==> src/rtl/ram_ctrl_pkg.sv <==
// Shared types and helpers for the load/store data-port RAM controller.
// The controller handles 32-bit words split into four byte lanes.
package ram_ctrl_pkg;

    localparam int NUM_LANES = 4;
    localparam int LANE_W    = 8;
    localparam int WORD_W    = NUM_LANES * LANE_W;

    typedef enum logic [1:0] {
        IDLE,
        ACCESS,
        RMW_WR,
        RESP
    } state_t;

    // Per-lane select: enabled lanes take new data, the rest keep the old word.
    function automatic logic [WORD_W-1:0] merge(
        input logic [WORD_W-1:0]    old_w,
        input logic [WORD_W-1:0]    new_w,
        input logic [NUM_LANES-1:0] be
    );
        logic [WORD_W-1:0] res;
        for (int k = 0; k < NUM_LANES; k++)
            res[k*LANE_W +: LANE_W] = be[k] ? new_w[k*LANE_W +: LANE_W]
                                            : old_w[k*LANE_W +: LANE_W];
        return res;
    endfunction

endpackage

==> src/rtl/ram_ctrl_if.sv <==
// Load/store unit request/response bus (req/gnt/rvalid handshake).
// The master side belongs to the LSU; the slave side belongs to ram_ctrl.
interface ram_ctrl_if #(
    parameter int DWIDTH = 32
);
    logic              req_i;
    logic              gnt_o;
    logic              we_i;
    logic [3:0]        be_i;
    logic [31:0]       addr_i;
    logic [DWIDTH-1:0] wdata_i;
    logic              rvalid_o;
    logic [DWIDTH-1:0] rdata_o;
    logic              err_o;

    modport master (
        output req_i, we_i, be_i, addr_i, wdata_i,
        input  gnt_o, rvalid_o, rdata_o, err_o
    );

    modport slave (
        input  req_i, we_i, be_i, addr_i, wdata_i,
        output gnt_o, rvalid_o, rdata_o, err_o
    );
endinterface

==> src/rtl/ram_byte_merge.sv <==
// Combinational byte-lane mux that builds the write word of a read-modify-write.
module ram_byte_merge
    import ram_ctrl_pkg::*;
(
    input  logic [WORD_W-1:0]    i_old,
    input  logic [WORD_W-1:0]    i_new,
    input  logic [NUM_LANES-1:0] i_be,
    output logic [WORD_W-1:0]    o_data
);

    assign o_data = merge(i_old, i_new, i_be);

endmodule

==> src/rtl/ram_ctrl.sv <==
// Data-port controller: decodes a base-address window and turns byte-enabled
// requests into word RAM accesses, with read-modify-write for sub-word stores.
module ram_ctrl
    import ram_ctrl_pkg::*;
#(
    parameter int          AWIDTH    = 8,
    parameter int          DWIDTH    = 32,
    parameter logic [31:0] BASE_ADDR = 32'h0000_0000
) (
    input  logic              clk,
    input  logic              rst,
    ram_ctrl_if.slave         bus,
    output logic              mem_en,
    output logic              mem_wr,
    output logic [31:0]       mem_addr,
    output logic [DWIDTH-1:0] mem_wdata,
    input  logic [DWIDTH-1:0] mem_rdata
);

    state_t              r_state;
    state_t              w_next;
    logic                r_we;
    logic [3:0]          r_be;
    logic [AWIDTH-1:0]   r_addr;
    logic [DWIDTH-1:0]   r_wdata;
    logic                r_hit;
    logic [DWIDTH-1:0]   r_old;
    logic [DWIDTH-1:0]   r_rdata;

    logic                w_accept;
    logic                w_hit_in;
    logic                w_full;
    logic                w_partial;
    logic [DWIDTH-1:0]   w_merged;
    logic [31:0]         w_word_addr;
    logic                w_unused;

    assign w_accept    = bus.gnt_o;
    assign w_hit_in    = bus.addr_i[31:AWIDTH+2] == BASE_ADDR[31:AWIDTH+2];
    assign w_full      = r_we && (r_be == 4'hF);
    assign w_partial   = r_we && (r_be != 4'h0) && (r_be != 4'hF);
    assign w_word_addr = {{(32-AWIDTH){1'b0}}, r_addr};
    assign w_unused    = ^bus.addr_i[1:0];

    ram_byte_merge u_merge (
        .i_old  (r_old),
        .i_new  (r_wdata),
        .i_be   (r_be),
        .o_data (w_merged)
    );

    always_ff @(posedge clk or posedge rst) begin
        if (rst) r_state <= IDLE;
        else     r_state <= w_next;
    end

    always_comb begin
        w_next = r_state;
        case (r_state)
            IDLE:    if (bus.req_i) w_next = w_hit_in ? ACCESS : RESP;
            ACCESS:  w_next = w_partial ? RMW_WR : RESP;
            RMW_WR:  w_next = RESP;
            RESP:    w_next = bus.req_i ? (w_hit_in ? ACCESS : RESP) : IDLE;
            default: w_next = IDLE;
        endcase
    end

    // Read cycles put the current word back on mem_wdata so the RAM sees no change.
    always_comb begin
        bus.gnt_o    = 1'b0;
        bus.rvalid_o = 1'b0;
        bus.err_o    = 1'b0;
        mem_en       = 1'b0;
        mem_wr       = 1'b0;
        mem_addr     = 32'h0;
        mem_wdata    = '0;
        case (r_state)
            IDLE: bus.gnt_o = bus.req_i;
            ACCESS: begin
                mem_en    = 1'b1;
                mem_wr    = w_full;
                mem_addr  = w_word_addr;
                mem_wdata = w_full ? r_wdata : mem_rdata;
            end
            RMW_WR: begin
                mem_en    = 1'b1;
                mem_wr    = 1'b1;
                mem_addr  = w_word_addr;
                mem_wdata = w_merged;
            end
            RESP: begin
                bus.gnt_o    = bus.req_i;
                bus.rvalid_o = 1'b1;
                bus.err_o    = ~r_hit;
            end
            default: ;
        endcase
    end

    assign bus.rdata_o = r_rdata;

    // r_rdata only moves when a response is about to be presented.
    always_ff @(posedge clk or posedge rst) begin
        if (rst) begin
            r_we    <= 1'b0;
            r_be    <= 4'h0;
            r_addr  <= '0;
            r_wdata <= '0;
            r_hit   <= 1'b0;
            r_old   <= '0;
            r_rdata <= '0;
        end else begin
            if (w_accept) begin
                r_we    <= bus.we_i;
                r_be    <= bus.be_i;
                r_addr  <= bus.addr_i[AWIDTH+1:2];
                r_wdata <= bus.wdata_i;
                r_hit   <= w_hit_in;
                if (!w_hit_in) r_rdata <= '0;
            end
            if (r_state == ACCESS) begin
                r_old <= mem_rdata;
                if (!w_partial) r_rdata <= mem_rdata;
            end
            if (r_state == RMW_WR) r_rdata <= r_old;
        end
    end

endmodule

==> src/flat_wrapper.sv <==
// flat-port wrapper written by rule: the top's interface ports become plain ports
module ram_ctrl_flat import ram_ctrl_pkg::*;
#(
    parameter int          AWIDTH    = 8,
    parameter int          DWIDTH    = 32,
    parameter logic [31:0] BASE_ADDR = 32'h0000_0000
)
  (clk, rst, mem_en, mem_wr, mem_addr, mem_wdata, mem_rdata, bus_req_i, bus_we_i, bus_be_i, bus_addr_i, bus_wdata_i, bus_gnt_o, bus_rvalid_o, bus_rdata_o, bus_err_o);
  ram_ctrl_if #(.DWIDTH(DWIDTH)) bus_i ();
  input  logic clk;
  input  logic rst;
  output logic mem_en;
  output logic mem_wr;
  output logic [31:0] mem_addr;
  output logic [DWIDTH-1:0] mem_wdata;
  input  logic [DWIDTH-1:0] mem_rdata;
  input wire logic [$bits(bus_i.req_i)-1:0] bus_req_i;
  input wire logic [$bits(bus_i.we_i)-1:0] bus_we_i;
  input wire logic [$bits(bus_i.be_i)-1:0] bus_be_i;
  input wire logic [$bits(bus_i.addr_i)-1:0] bus_addr_i;
  input wire logic [$bits(bus_i.wdata_i)-1:0] bus_wdata_i;
  output wire logic [$bits(bus_i.gnt_o)-1:0] bus_gnt_o;
  output wire logic [$bits(bus_i.rvalid_o)-1:0] bus_rvalid_o;
  output wire logic [$bits(bus_i.rdata_o)-1:0] bus_rdata_o;
  output wire logic [$bits(bus_i.err_o)-1:0] bus_err_o;
  assign bus_i.req_i = bus_req_i;
  assign bus_i.we_i = bus_we_i;
  assign bus_i.be_i = bus_be_i;
  assign bus_i.addr_i = bus_addr_i;
  assign bus_i.wdata_i = bus_wdata_i;
  assign bus_gnt_o = bus_i.gnt_o;
  assign bus_rvalid_o = bus_i.rvalid_o;
  assign bus_rdata_o = bus_i.rdata_o;
  assign bus_err_o = bus_i.err_o;
  ram_ctrl #(.AWIDTH(AWIDTH), .DWIDTH(DWIDTH), .BASE_ADDR(BASE_ADDR)) u_core (.clk(clk), .rst(rst), .bus(bus_i), .mem_en(mem_en), .mem_wr(mem_wr), .mem_addr(mem_addr), .mem_wdata(mem_wdata), .mem_rdata(mem_rdata));
endmodule
==> config.mk <==
export PLATFORM = asap7
export DESIGN_NAME = ram_ctrl_flat
export DESIGN_NICKNAME = d
export VERILOG_FILES = /design/src/rtl/ram_ctrl_pkg.sv /design/src/rtl/ram_ctrl_if.sv /design/src/rtl/ram_byte_merge.sv /design/src/rtl/ram_ctrl.sv /design/src/flat_wrapper.sv
export SDC_FILE = /design/constraint.sdc
export NUM_CORES = 1
export LEC_CHECK = 0
export BUFFER_PORTS_ARGS = -buffer_cell BUFx2_ASAP7_75t_R
export CORE_MARGIN = 2
export CORE_UTILIZATION = 33
export CORNER = WC
export CTS_CLUSTER_SIZE = 16
export DETAILED_ROUTE_END_ITERATION = 7
export SYNTH_ARGS = -nofsm -noshare
export SYNTH_HDL_FRONTEND = slang
export SYNTH_SLANG_ARGS = --single-unit
==> constraint.sdc <==
# times in ps, capacitances in fF
create_clock -name clk -period 880 [get_ports clk]
set_input_delay 44 -clock clk [delete_from_list [all_inputs] [get_ports clk]]
set_output_delay 44 -clock clk [all_outputs]
set_load 10 [all_outputs]
==> results of run 1 <==
==> sequential cells by signal (all words and copies together), names as in the netlist <==
| register | cells |
|---|---|
| u_core.r_be | 4 |
| u_core.r_hit | 1 |
| u_core.r_we | 1 |
| u_core.r_addr | 8 |
| u_core.r_wdata | 32 |
| u_core.r_state | 2 |
| u_core.r_old | 32 |
| u_core.bus.rdata_o | 32 |
==> worst min-delay path: stages <==
cell     delay [ps]
BUFx2            24
NOR3x1           19
AND3x1           43
OAI21x1          15
==> per-layer routing <==
| layer | vias to the layer above | wire length, um | part of all wire [%] |
|---|---|---|---|
| M1 | 3091 | - | - |
| M2 | 4634 | 1110 | 39 |
| M3 | 553 | 1320 | 46 |
| M4 | 111 | 344 | 12 |
| M5 | 0 | 100 | 3.5 |
| M6 | 0 | 0 | 0 |
| M7 | - | 0 | 0 |
==> power breakdown <==
part           switching (W)   total, W  internal, W
sequential         0.0000518   0.000261     0.000209
clock              0.0000469  0.0000672    0.0000203
combinational       0.000421   0.000664     0.000242
==> per-stage QoR <==
| stage | area (sq um) | hold WS [ps] |
|---|---|---|
| floorplan | 105 | 58.8 |
| global placement | 114 | 84.2 |
| detailed placement | 114 | 84.5 |
| CTS | 126 | 4.68 |
| global route | 126 | 2.43 |
| finish | 126 | 9.59 |
==> final cells by class <==
cell class,instances,area [sq um]
clock buffer,9,0.919
tap,126,3.67
sequential,112,42.5
fill,1567,168
inverter,75,3.37
multi-input combinational,448,44.4
clock inverter,7,1.52
timing repair buffer,320,23.6
tie,136,5.95
==> kinds of logic (layout without fill, tap and decap cells) <==
| logic type | count (synthesis) | in the layout | synth area share [%] |
|---|---|---|---|
| other | 2 | 136 | 0.0881 |
| flip-flops | 112 | 112 | 42.8 |
| AND/OR/NAND/NOR | 194 | 194 | 17.3 |
| buffers and inverters | 187 | 411 | 12.5 |
| XOR/XNOR | 1 | 1 | 0.176 |
| AO/OA/AOI/OAI | 253 | 253 | 27.2 |
==> path summary, 6_finish.rpt <==
kind                            cells after the start                               to                           from
worst max-delay path                                5                    mem_wdata[14]  u_core.r_state[1]$_DFFE_PP0P_
worst min-delay path                                4    u_core.r_state[1]$_DFFE_PP0P_                 bus_addr_i[31]
worst max register to register                      6       u_core.r_be[1]$_DFFE_PP0P_  u_core.r_state[0]$_DFFE_PP0P_
worst min register to register                      2     u_core.r_addr[1]$_DFFE_PP0P_   u_core.r_addr[1]$_DFFE_PP0P_
max in group asynchronous                           5      u_core.r_old[5]$_DFFE_PP0P_                            rst
min in group asynchronous                           4  u_core.bus.rdata_o[4]$_DFF_PP0_                            rst
==> cell usage in the layout (no fill, tap or decap) <==
cell and instances:
NAND2x1 103, AO21x1 44, INVx8 1, DFFASRHQNx1 112, OAI21x1 2, OR3x1 32, AND2x2 4, AO32x1 60
CKINVDCx6p67 3, AO21x2 29, NAND2x2 1, AND3x1 1, BUFx5 1, NOR2x1 45, OR5x1 1, TIELOx1 24
AOI22x1 1, AOI211x1 1, TIEHIx1 112, INVx5 2, INVx1 71, INVx4 1, BUFx6f 2, BUFx2 314
OR4x1 5, AO31x2 1, AO211x2 1, AND4x1 1, BUFx3 3, NOR3x1 1, INVx2 3, INVx6 1
BUFx4 9, XNOR2x1 1, OA21x2 78, OA211x2 36
==> flow_metrics.py, run 1 <==
metrics = {
    "status": {
        "status": "completed",
    },
    "detailed_routing": {
        "dr.pass1.iters": 4,
        "wl_um": 2870,
        "drt.antenna.violating_nets": 0,
        "wl_per_cell_um": 2.33,
        "drt_iter0_drc": 264,
        "drc": 0,
        "vias": 8389,
        "viasPerCell": 6.80,
    },
    "clocking": {
        "path_clk_slew_ps": 54,
        "cts_buffers": 9,
        "htreeDepth": 3,
        "clockRootBuffer": "BUFx4",
        "cts_setup_buffers": 0,
        "clock_latency_ps": 106,
        "cts_tree": "built",
        "holdBufCountCts": 129,
        "cts_buffer_depth": 2,
        "cts.sinks": 112,
        "ctsResizeCount": 0,
    },
    "worst_setup_path": {
        "path_buf_inv": 3,
        "critPathKind": "flip-flop to primary output",
        "startpoint_type": "flip-flop",
        "worstPathRequired_ps": 836,
        "crit_top_cell": "BUFx2",
        "cp.arrival_ps": 672,
        "path_max_fanout": 35,
        "end_kind": "primary output",
        "slowest_stage": "DFFASRHQNx1",
        "critical_path.max_stage_delay_ps": 143,
        "cp_cell_sequence": "INVx2 -> AND2x2 -> BUFx2 -> AO32x1 -> BUFx2",
        "r2r_slack_ps": 268,
        "path_delay_family": "buffers and inverters",
    },
    "grt": {
        "gr-max-usage-layer": "M2",
        "globalRouteTotalUtil_pct": 7.38,
        "use_m4_pct": 3.37,
        "overflow": 0,
        "grt_pass1_wl_um": 4290,
        "grt_max_degree": 88,
        "grt.m3_usage_pct": 14.2,
        "grt_pass1_vias": 7521,
        "grt_use_m2_pct": 16.7,
    },
    "finish": {
        "antennaDiodeCount": 0,
        "post-route-util_pct": 42.8,
        "final_cells": 1233,
        "layout-drive-gt1-share_pct": 44.3,
        "areaGrowthSynthToFinish_pct": 26.7,
        "num-nets-final": 1206,
    },
    "synth": {
        "synth_area_leader_cell": "DFFASRHQNx1",
        "ys_types": 30,
        "syn_inst": 749,
        "synth_area_per_cell_sq_um": 0.133,
        "synth.area.top_cells": "DFFASRHQNx1, NAND2x1, OA21x2",
        "synthArstFlopShare_pct": 100,
        "ys.flop_type": "DFFASRHQNx1",
        "synthDominantCellAreaShare_pct": 42.8,
        "yosysMostFrequentCell": "DFFASRHQNx1",
        "yosysSeqAreaShare_pct": 42.8,
        "yosys_warnings": 1,
        "synth-seq-cells": 112,
        "syn_area_sq_um": 99.3,
        "netlist_top_cells_count": "DFFASRHQNx1, NAND2x1, BUFx2",
    },
    "floorplanning": {
        "die-area_sq_um": 456,
        "initial_core_util_pct": 33.8,
        "die_h_um": 21.3,
        "io_pins": 205,
        "core.rowCount": 63,
        "coreArea_sq_um": 294,
        "die_w_um": 21.3,
    },
    "power_and_ir_drop": {
        "cellPowerDensity_nw_per_um2": 7890,
        "peakVddDrop_v": 0.00220,
        "p_total_w": 0.000992,
        "p_leak_nw": 1160,
    },
    "sta": {
        "skew_ps": 10.3,
        "relSlewSlack_pct": 9.53,
        "drv_slew": 0,
        "setup_ws_ps": 164,
        "layout_min_cycle_time_ps": 716,
        "rsz0062_at_grt": "false",
        "worst_pin_slew_ps": 290,
        "fmax_mhz": 1400,
        "setup_violations": 0,
        "tns_ps": 0,
        "hold_viol_final": 0,
        "min_period_over_period_pct": 81.4,
    },
    "min_path": {
        "hold_path_class": "primary input to flip-flop",
    },
    "place": {
        "place.port_buffers": 178,
        "place_congestion": 0.547,
        "dp_slack_ps": 278,
        "dp_hpwl_um": 1940,
        "dp.cells": 1088,
    },
    "flow_run": {
        "max_cap_viol_count": 0,
    },
}
Note: power is estimated with default switching activity, not from simulation.
==> run 2: changes to the inputs <==
==> constraint.sdc (replaced) <==
# times in ps, capacitances in fF
create_clock -name clk -period 680 [get_ports clk]
set_input_delay 34 -clock clk [delete_from_list [all_inputs] [get_ports clk]]
set_output_delay 34 -clock clk [all_outputs]
set_load 10 [all_outputs]
==> run 2 against run 1 <==
Against the previous run: count of clock-buffer cells in the layout is 3 higher; sequential share of layout area is 0.19 points lower; routed wire length is 0.45% lower; non-clock buffer count is 17 higher; largest power group unchanged; first-iteration DRC count is 23% lower; largest cell class unchanged; via count is 1.5% higher; utilization is 0.24 points higher.
==> flow_metrics.py, run 2 (same netlist as run 1, synthesis figures left out) <==
metrics = {
    "status": {
        "status": "completed",
    },
    "power_and_ir_drop": {
        "p_sw_w": 0.000670,
        "power_frac_seq_pct": 25.4,
        "power.share.clock_pct": 6.9,
        "swShare_pct": 51.8,
        "comb_power_share_pct": 67.7,
        "cellPowerDensity_nw_per_um2": 10200,
        "peakVddDrop_v": 0.00320,
        "p_int_w": 0.000621,
        "p_leak_nw": 1180,
    },
    "clocking": {
        "htreeDepth": 3,
        "cts_setup_buffers": 0,
        "cts_buffer_depth": 2,
        "ctsResizeCount": 0,
        "cts_tree": "built",
        "cts.sinks": 112,
        "cts_buffers": 9,
        "clock_latency_ps": 104,
        "holdBufCountCts": 130,
        "clockRootBuffer": "BUFx4",
        "path_clk_slew_ps": 54,
    },
    "finish": {
        "nFillCells": 1543,
        "final_common_cell": "BUFx2",
        "antennaDiodeCount": 0,
        "stdcell_area_sq_um": 127,
        "seq_area_sq_um": 42.5,
        "final_cell_mix": "BUFx2, DFFASRHQNx1, TIEHIx1",
        "multi_input_area_sq_um": 44.4,
        "areaGrowthSynthToFinish_pct": 27.4,
        "num-nets-final": 1223,
        "layout-drive-gt1-share_pct": 45.1,
    },
    "sta": {
        "worst_pin_slew_ps": 256,
        "setup_violations": 0,
        "fmax_mhz": 1630,
        "rsz0062_at_grt": "false",
        "tns_ps": 0,
        "relSlewSlack_pct": 20.0,
        "min_period_over_period_pct": 90.3,
        "hold_viol_final": 0,
        "layout_min_cycle_time_ps": 614,
        "skew_ps": 10.3,
        "drv_slew": 0,
    },
    "detailed_routing": {
        "drc": 0,
        "viasPerCell": 6.81,
        "dr.pass1.iters": 4,
        "drt.antenna.violating_nets": 0,
        "wl_per_cell_um": 2.28,
        "wl_um": 2860,
        "drt_iter0_drc": 203,
        "wl_m4_um": 356,
        "vias": 8518,
        "wl_m3_um": 1300,
        "wl_m2_um": 1100,
    },
    "place": {
        "place_area_sq_um": 114,
        "dp_hpwl_um": 1960,
        "place_congestion": 0.550,
        "place.port_buffers": 178,
    },
    "grt": {
        "use_m4_pct": 3.47,
        "globalRouteTotalUtil_pct": 7.36,
        "overflow": 0,
        "grt_max_degree": 88,
        "grt_pass1_vias": 7631,
        "grt_pass1_wl_um": 4270,
        "grt.m3_usage_pct": 14.1,
        "gr-max-usage-layer": "M2",
        "grt_use_m2_pct": 16.6,
    },
    "worst_setup_path": {
        "cp_cell_sequence": "OR5x1 -> BUFx2 -> NOR2x1 -> AO21x1 -> AO32x1 -> BUFx2",
        "endpoint": "mem_wdata[12]",
        "end_kind": "primary output",
        "worstPathRequired_ps": 646,
        "slowest_stage": "DFFASRHQNx1",
        "critPathKind": "flip-flop to primary output",
        "path_max_fanout": 28,
        "critical_path.max_stage_delay_ps": 121,
        "r2r_end": "u_core.bus.rdata_o[25]$_DFF_PP0_",
        "r2r_slack_ps": 187,
        "startpoint_type": "flip-flop",
        "crit_top_cell": "BUFx2",
        "r2r_cells": 6,
        "startpoint": "u_core.r_be[3]$_DFFE_PP0P_",
        "cp.arrival_ps": 580,
        "reg2reg_from": "u_core.r_be[2]$_DFFE_PP0P_",
    },
    "floorplanning": {
        "initial_core_util_pct": 33.8,
        "die_w_um": 21.3,
        "core.rowCount": 63,
        "die-area_sq_um": 456,
        "io_pins": 205,
        "die_h_um": 21.3,
        "coreArea_sq_um": 294,
    },
    "flow_run": {
        "max_cap_viol_count": 0,
    },
    "min_path": {
        "hold_path_class": "primary input to flip-flop",
    },
}
## run 2: cell types whose count changed in the layout (fill, tap and decap cells not counted), moves of 2 or more
cell	delta
CKINVDCx6p67	-3
BUFx2	+16
BUFx3	+2
BUFx10	+2
## run 2: worst max-delay path, delay by kind of cell, from the launching register on
family	cells	cell delay [ps]
AOI/OAI and AO/OA	2	85
buffers and inverters	2	161
DFF	1	121
and+or+nand+nor	2	96
## run 2: area by class of cell
cell class	count	share of cell area (%)
clock inverters	4	0.323
clock buffers	12	1.19
inverters	75	2.66
tie cells	136	4.70
well taps	126	2.90
flip-flops and latches	112	33.6
multi-input cells	448	35.1
repair buffers	337	19.6
## run 2: metrics by stage
| step | hold slack, ps | power [W] | util [%] | setup WS (ps) | cells |
|---|---|---|---|---|---|
| 3_5_place_dp | 74.5 | 0.00119 | 38.9 | 186 | 1095 |
| 2_1_floorplan | 48.8 | 0.00109 | - | 118 | 883 |
| 4_1_cts | 3.50 | 0.00130 | 42.8 | 63.7 | 1241 |
| 5_1_grt | 0.194 | 0.00134 | 43.0 | 35.8 | 1250 |
| 3_3_place_gp | 74.3 | 0.00119 | 38.9 | 191 | 1095 |
| 6_report | 6.75 | 0.00129 | 43.0 | 65.8 | 1250 |
## run 2: worst min-delay path by stage
stage | from | to | slack (ps) | cells past startpoint
floorplan | bus_req_i | u_core.r_state[1]$_DFFE_PP0P_ | 49 | 2
global placement | bus_wdata_i[31] | u_core.r_wdata[31]$_DFFE_PP0P_ | 74 | 2
detailed placement | bus_wdata_i[31] | u_core.r_wdata[31]$_DFFE_PP0P_ | 75 | 2
CTS | bus_addr_i[7] | u_core.r_addr[5]$_DFFE_PP0P_ | 3 | 4
global route | bus_wdata_i[0] | u_core.r_wdata[0]$_DFFE_PP0P_ | 0.2 | 4
finish | bus_wdata_i[31] | u_core.r_wdata[31]$_DFFE_PP0P_ | 7 | 4
## run 2: metal layers
metal | vias to the layer above | part of all wire [%]
M1 | 3125 | -
M2 | 4663 | 39
M3 | 623 | 46
M4 | 107 | 12
M5 | 0 | 3.4
M6 | 0 | 0
M7 | - | 0
## run 2: power by group through the flow
| stage | Sequential (W) | Combinational (W) | Clock (W) |
|---|---|---|---|
| 2_1_floorplan | 0.000326 | 0.000769 | 0 |
| 3_3_place_gp | 0.000333 | 0.000858 | 0 |
| 3_5_place_dp | 0.000333 | 0.000862 | 0 |
| 4_1_cts | 0.000328 | 0.000878 | 0.0000911 |
| 5_1_grt | 0.000333 | 0.000913 | 0.0000954 |
| 6_report | 0.000328 | 0.000875 | 0.0000890 |
==> run 3: changes to the inputs <==
--- a/config.mk
+++ b/config.mk
@@ -11,6 +11,7 @@
 export CORNER = WC
 export CTS_CLUSTER_SIZE = 16
 export DETAILED_ROUTE_END_ITERATION = 7
+export REMOVE_ABC_BUFFERS = 1
 export SYNTH_ARGS = -nofsm -noshare
 export SYNTH_HDL_FRONTEND = slang
 export SYNTH_SLANG_ARGS = --single-unit
==> run 3 against run 2 <==
Against the previous run: sequential power hardly changed; setup slack worse by 30 ps; design area is 0.62% lower; highest routed layer unchanged.
==> flow_metrics.py, run 3 (same netlist as run 1, synthesis figures left out) <==
metrics = {
    "flow_run": {
        "max_cap_viol_count": 0,
    },
    "floorplanning": {
        "die-area_sq_um": 456,
        "die_h_um": 21.3,
        "die_w_um": 21.3,
        "initial_core_util_pct": 33.8,
        "io_pins": 205,
        "coreArea_sq_um": 294,
        "core.rowCount": 63,
    },
    "detailed_routing": {
        "vias": 8394,
        "wl_m2_um": 1090,
        "drt.antenna.violating_nets": 0,
        "dr.pass1.iters": 4,
        "wl_um": 2920,
        "wl_m3_um": 1370,
        "drc": 0,
        "drt_iter0_drc": 167,
        "topRoutingLayerUsed": "M5",
        "wl_per_cell_um": 2.35,
        "viasPerCell": 6.77,
        "wl_m4_um": 367,
    },
    "clocking": {
        "htreeDepth": 3,
        "cts_tree": "built",
        "cts_buffers": 9,
        "path_clk_slew_ps": 46,
        "clock_latency_ps": 99,
        "clockRootBuffer": "BUFx4",
        "cts_setup_buffers": 0,
        "cts.sinks": 112,
        "cts_buffer_depth": 2,
    },
    "worst_setup_path": {
        "cp.arrival_ps": 611,
        "path_buf_inv": 2,
        "critPathKind": "flip-flop to primary output",
        "end_kind": "primary output",
        "critical_path.max_stage_delay_ps": 175,
        "path_max_fanout": 26,
        "startpoint_type": "flip-flop",
        "reg2reg_from": "u_core.r_state[0]$_DFFE_PP0P_",
        "path_delay_family": "flip-flops",
        "startpoint": "u_core.r_state[0]$_DFFE_PP0P_",
        "cp_cell_sequence": "AND2x2 -> BUFx6f -> OA211x2 -> AO21x1 -> BUFx2",
        "worstPathRequired_ps": 646,
        "r2r_slack_ps": 144,
        "slowest_stage": "DFFASRHQNx1",
    },
    "sta": {
        "worst_hold_slack_ps": 11.3,
        "rsz0062_at_grt": "false",
        "drv_slew": 0,
        "min_period_over_period_pct": 94.8,
        "worst_pin_slew_ps": 229,
        "fmax_mhz": 1550,
        "layout_min_cycle_time_ps": 645,
        "skew_ps": 7.73,
        "relSlewSlack_pct": 28.5,
        "setup_violations": 0,
        "hold_viol_final": 0,
    },
    "grt": {
        "globalRouteTotalUtil_pct": 7.55,
        "overflow": 0,
        "grt_pass1_wl_um": 4370,
        "grt_pass1_vias": 7554,
        "grt_max_degree": 68,
    },
    "finish": {
        "layout-drive-gt1-share_pct": 44.6,
        "final_cell_mix": "BUFx2, DFFASRHQNx1, TIEHIx1",
        "num-nets-final": 1215,
        "final_common_cell": "BUFx2",
        "nFillCells": 1596,
        "final_cells": 1240,
        "areaGrowthSynthToFinish_pct": 26.6,
        "antennaDiodeCount": 0,
    },
    "power_and_ir_drop": {
        "cellPowerDensity_nw_per_um2": 10200,
        "peakVddDrop_v": 0.00273,
        "p_leak_nw": 1170,
    },
    "place": {
        "place_congestion": 0.561,
        "place.port_buffers": 178,
        "dp.cells": 1097,
        "dp_hpwl_um": 1970,
    },
    "status": {
        "status": "completed",
    },
    "min_path": {
        "min_from": "bus_addr_i[31]",
        "hold_path_class": "primary input to flip-flop",
    },
}
[run 3: cell count changes in the layout (fill, tap and decap cells not counted), sizes merged]
| cell | before | now |
|---|---|---|
| BUF | 349 | 341 |
| INV | 79 | 77 |
[run 3: what timing repair did]
| item | CTS | global route |
|---|---|---|
| resized for setup | 0 | 0 |
| hold buffers | 129 | 0 |
| hold endpoints to repair | 156 | 0 |
[run 3: per-layer routing]
metal	vias to the layer above	GRT usage, %
M1	3107	-
M2	4613	16.5
M3	566	14.8
M4	108	3.92
M5	0	1.61
M6	0	0
M7	-	0
[run 3: metrics by stage]
step	total power, W	cell area (sq um)	setup TNS [ps]	util (%)	setup WS (ps)
after floorplan	0.00103	96.1	-14823	-	-236
after global placement	0.00120	115	0	39.0	148
after detailed placement	0.00120	115	0	39.0	147
after CTS	0.00129	126	0	42.8	28.3
after global routing	0.00134	126	0	42.8	8.04
final	0.00128	126	0	42.8	35.4
[run 3: worst paths after layout]
| path | endpoint | cells past startpoint |
|---|---|---|
| hold reg to reg | u_core.r_addr[0]$_DFFE_PP0P_ | 2 |
| min in group asynchronous | u_core.r_wdata[12]$_DFFE_PP0P_ | 4 |
| setup / recovery | mem_wdata[24] | 5 |
| setup reg to reg | u_core.bus.rdata_o[6]$_DFF_PP0_ | 4 |
| max in group asynchronous | u_core.bus.rdata_o[11]$_DFF_PP0_ | 5 |
| hold / removal | u_core.r_state[1]$_DFFE_PP0P_ | 4 |
[run 3: cell type report]
type	count	area [sq um]	share of cell area [%]
sequential	112	42.5	33.8
multi-input combinational	448	44.4	35.3
inverter	75	3.37	2.68
clock buffer	12	1.40	1.11
timing repair buffer	329	24.3	19.4
clock inverter	2	0.160	0.128
tie	136	5.95	4.73
tap	126	3.67	2.92
[run 3: where the power goes]
part / switching, W / internal, W
clock network: 0.0000494 / 0.0000307
registers: 0.0000599 / 0.000270
logic: 0.000555 / 0.000317
[run 3: tightest hold or removal path, cell delays in order]
cell and delay, ps:
BUFx2 24, NOR3x1 20, AND3x1 45, OAI21x1 15
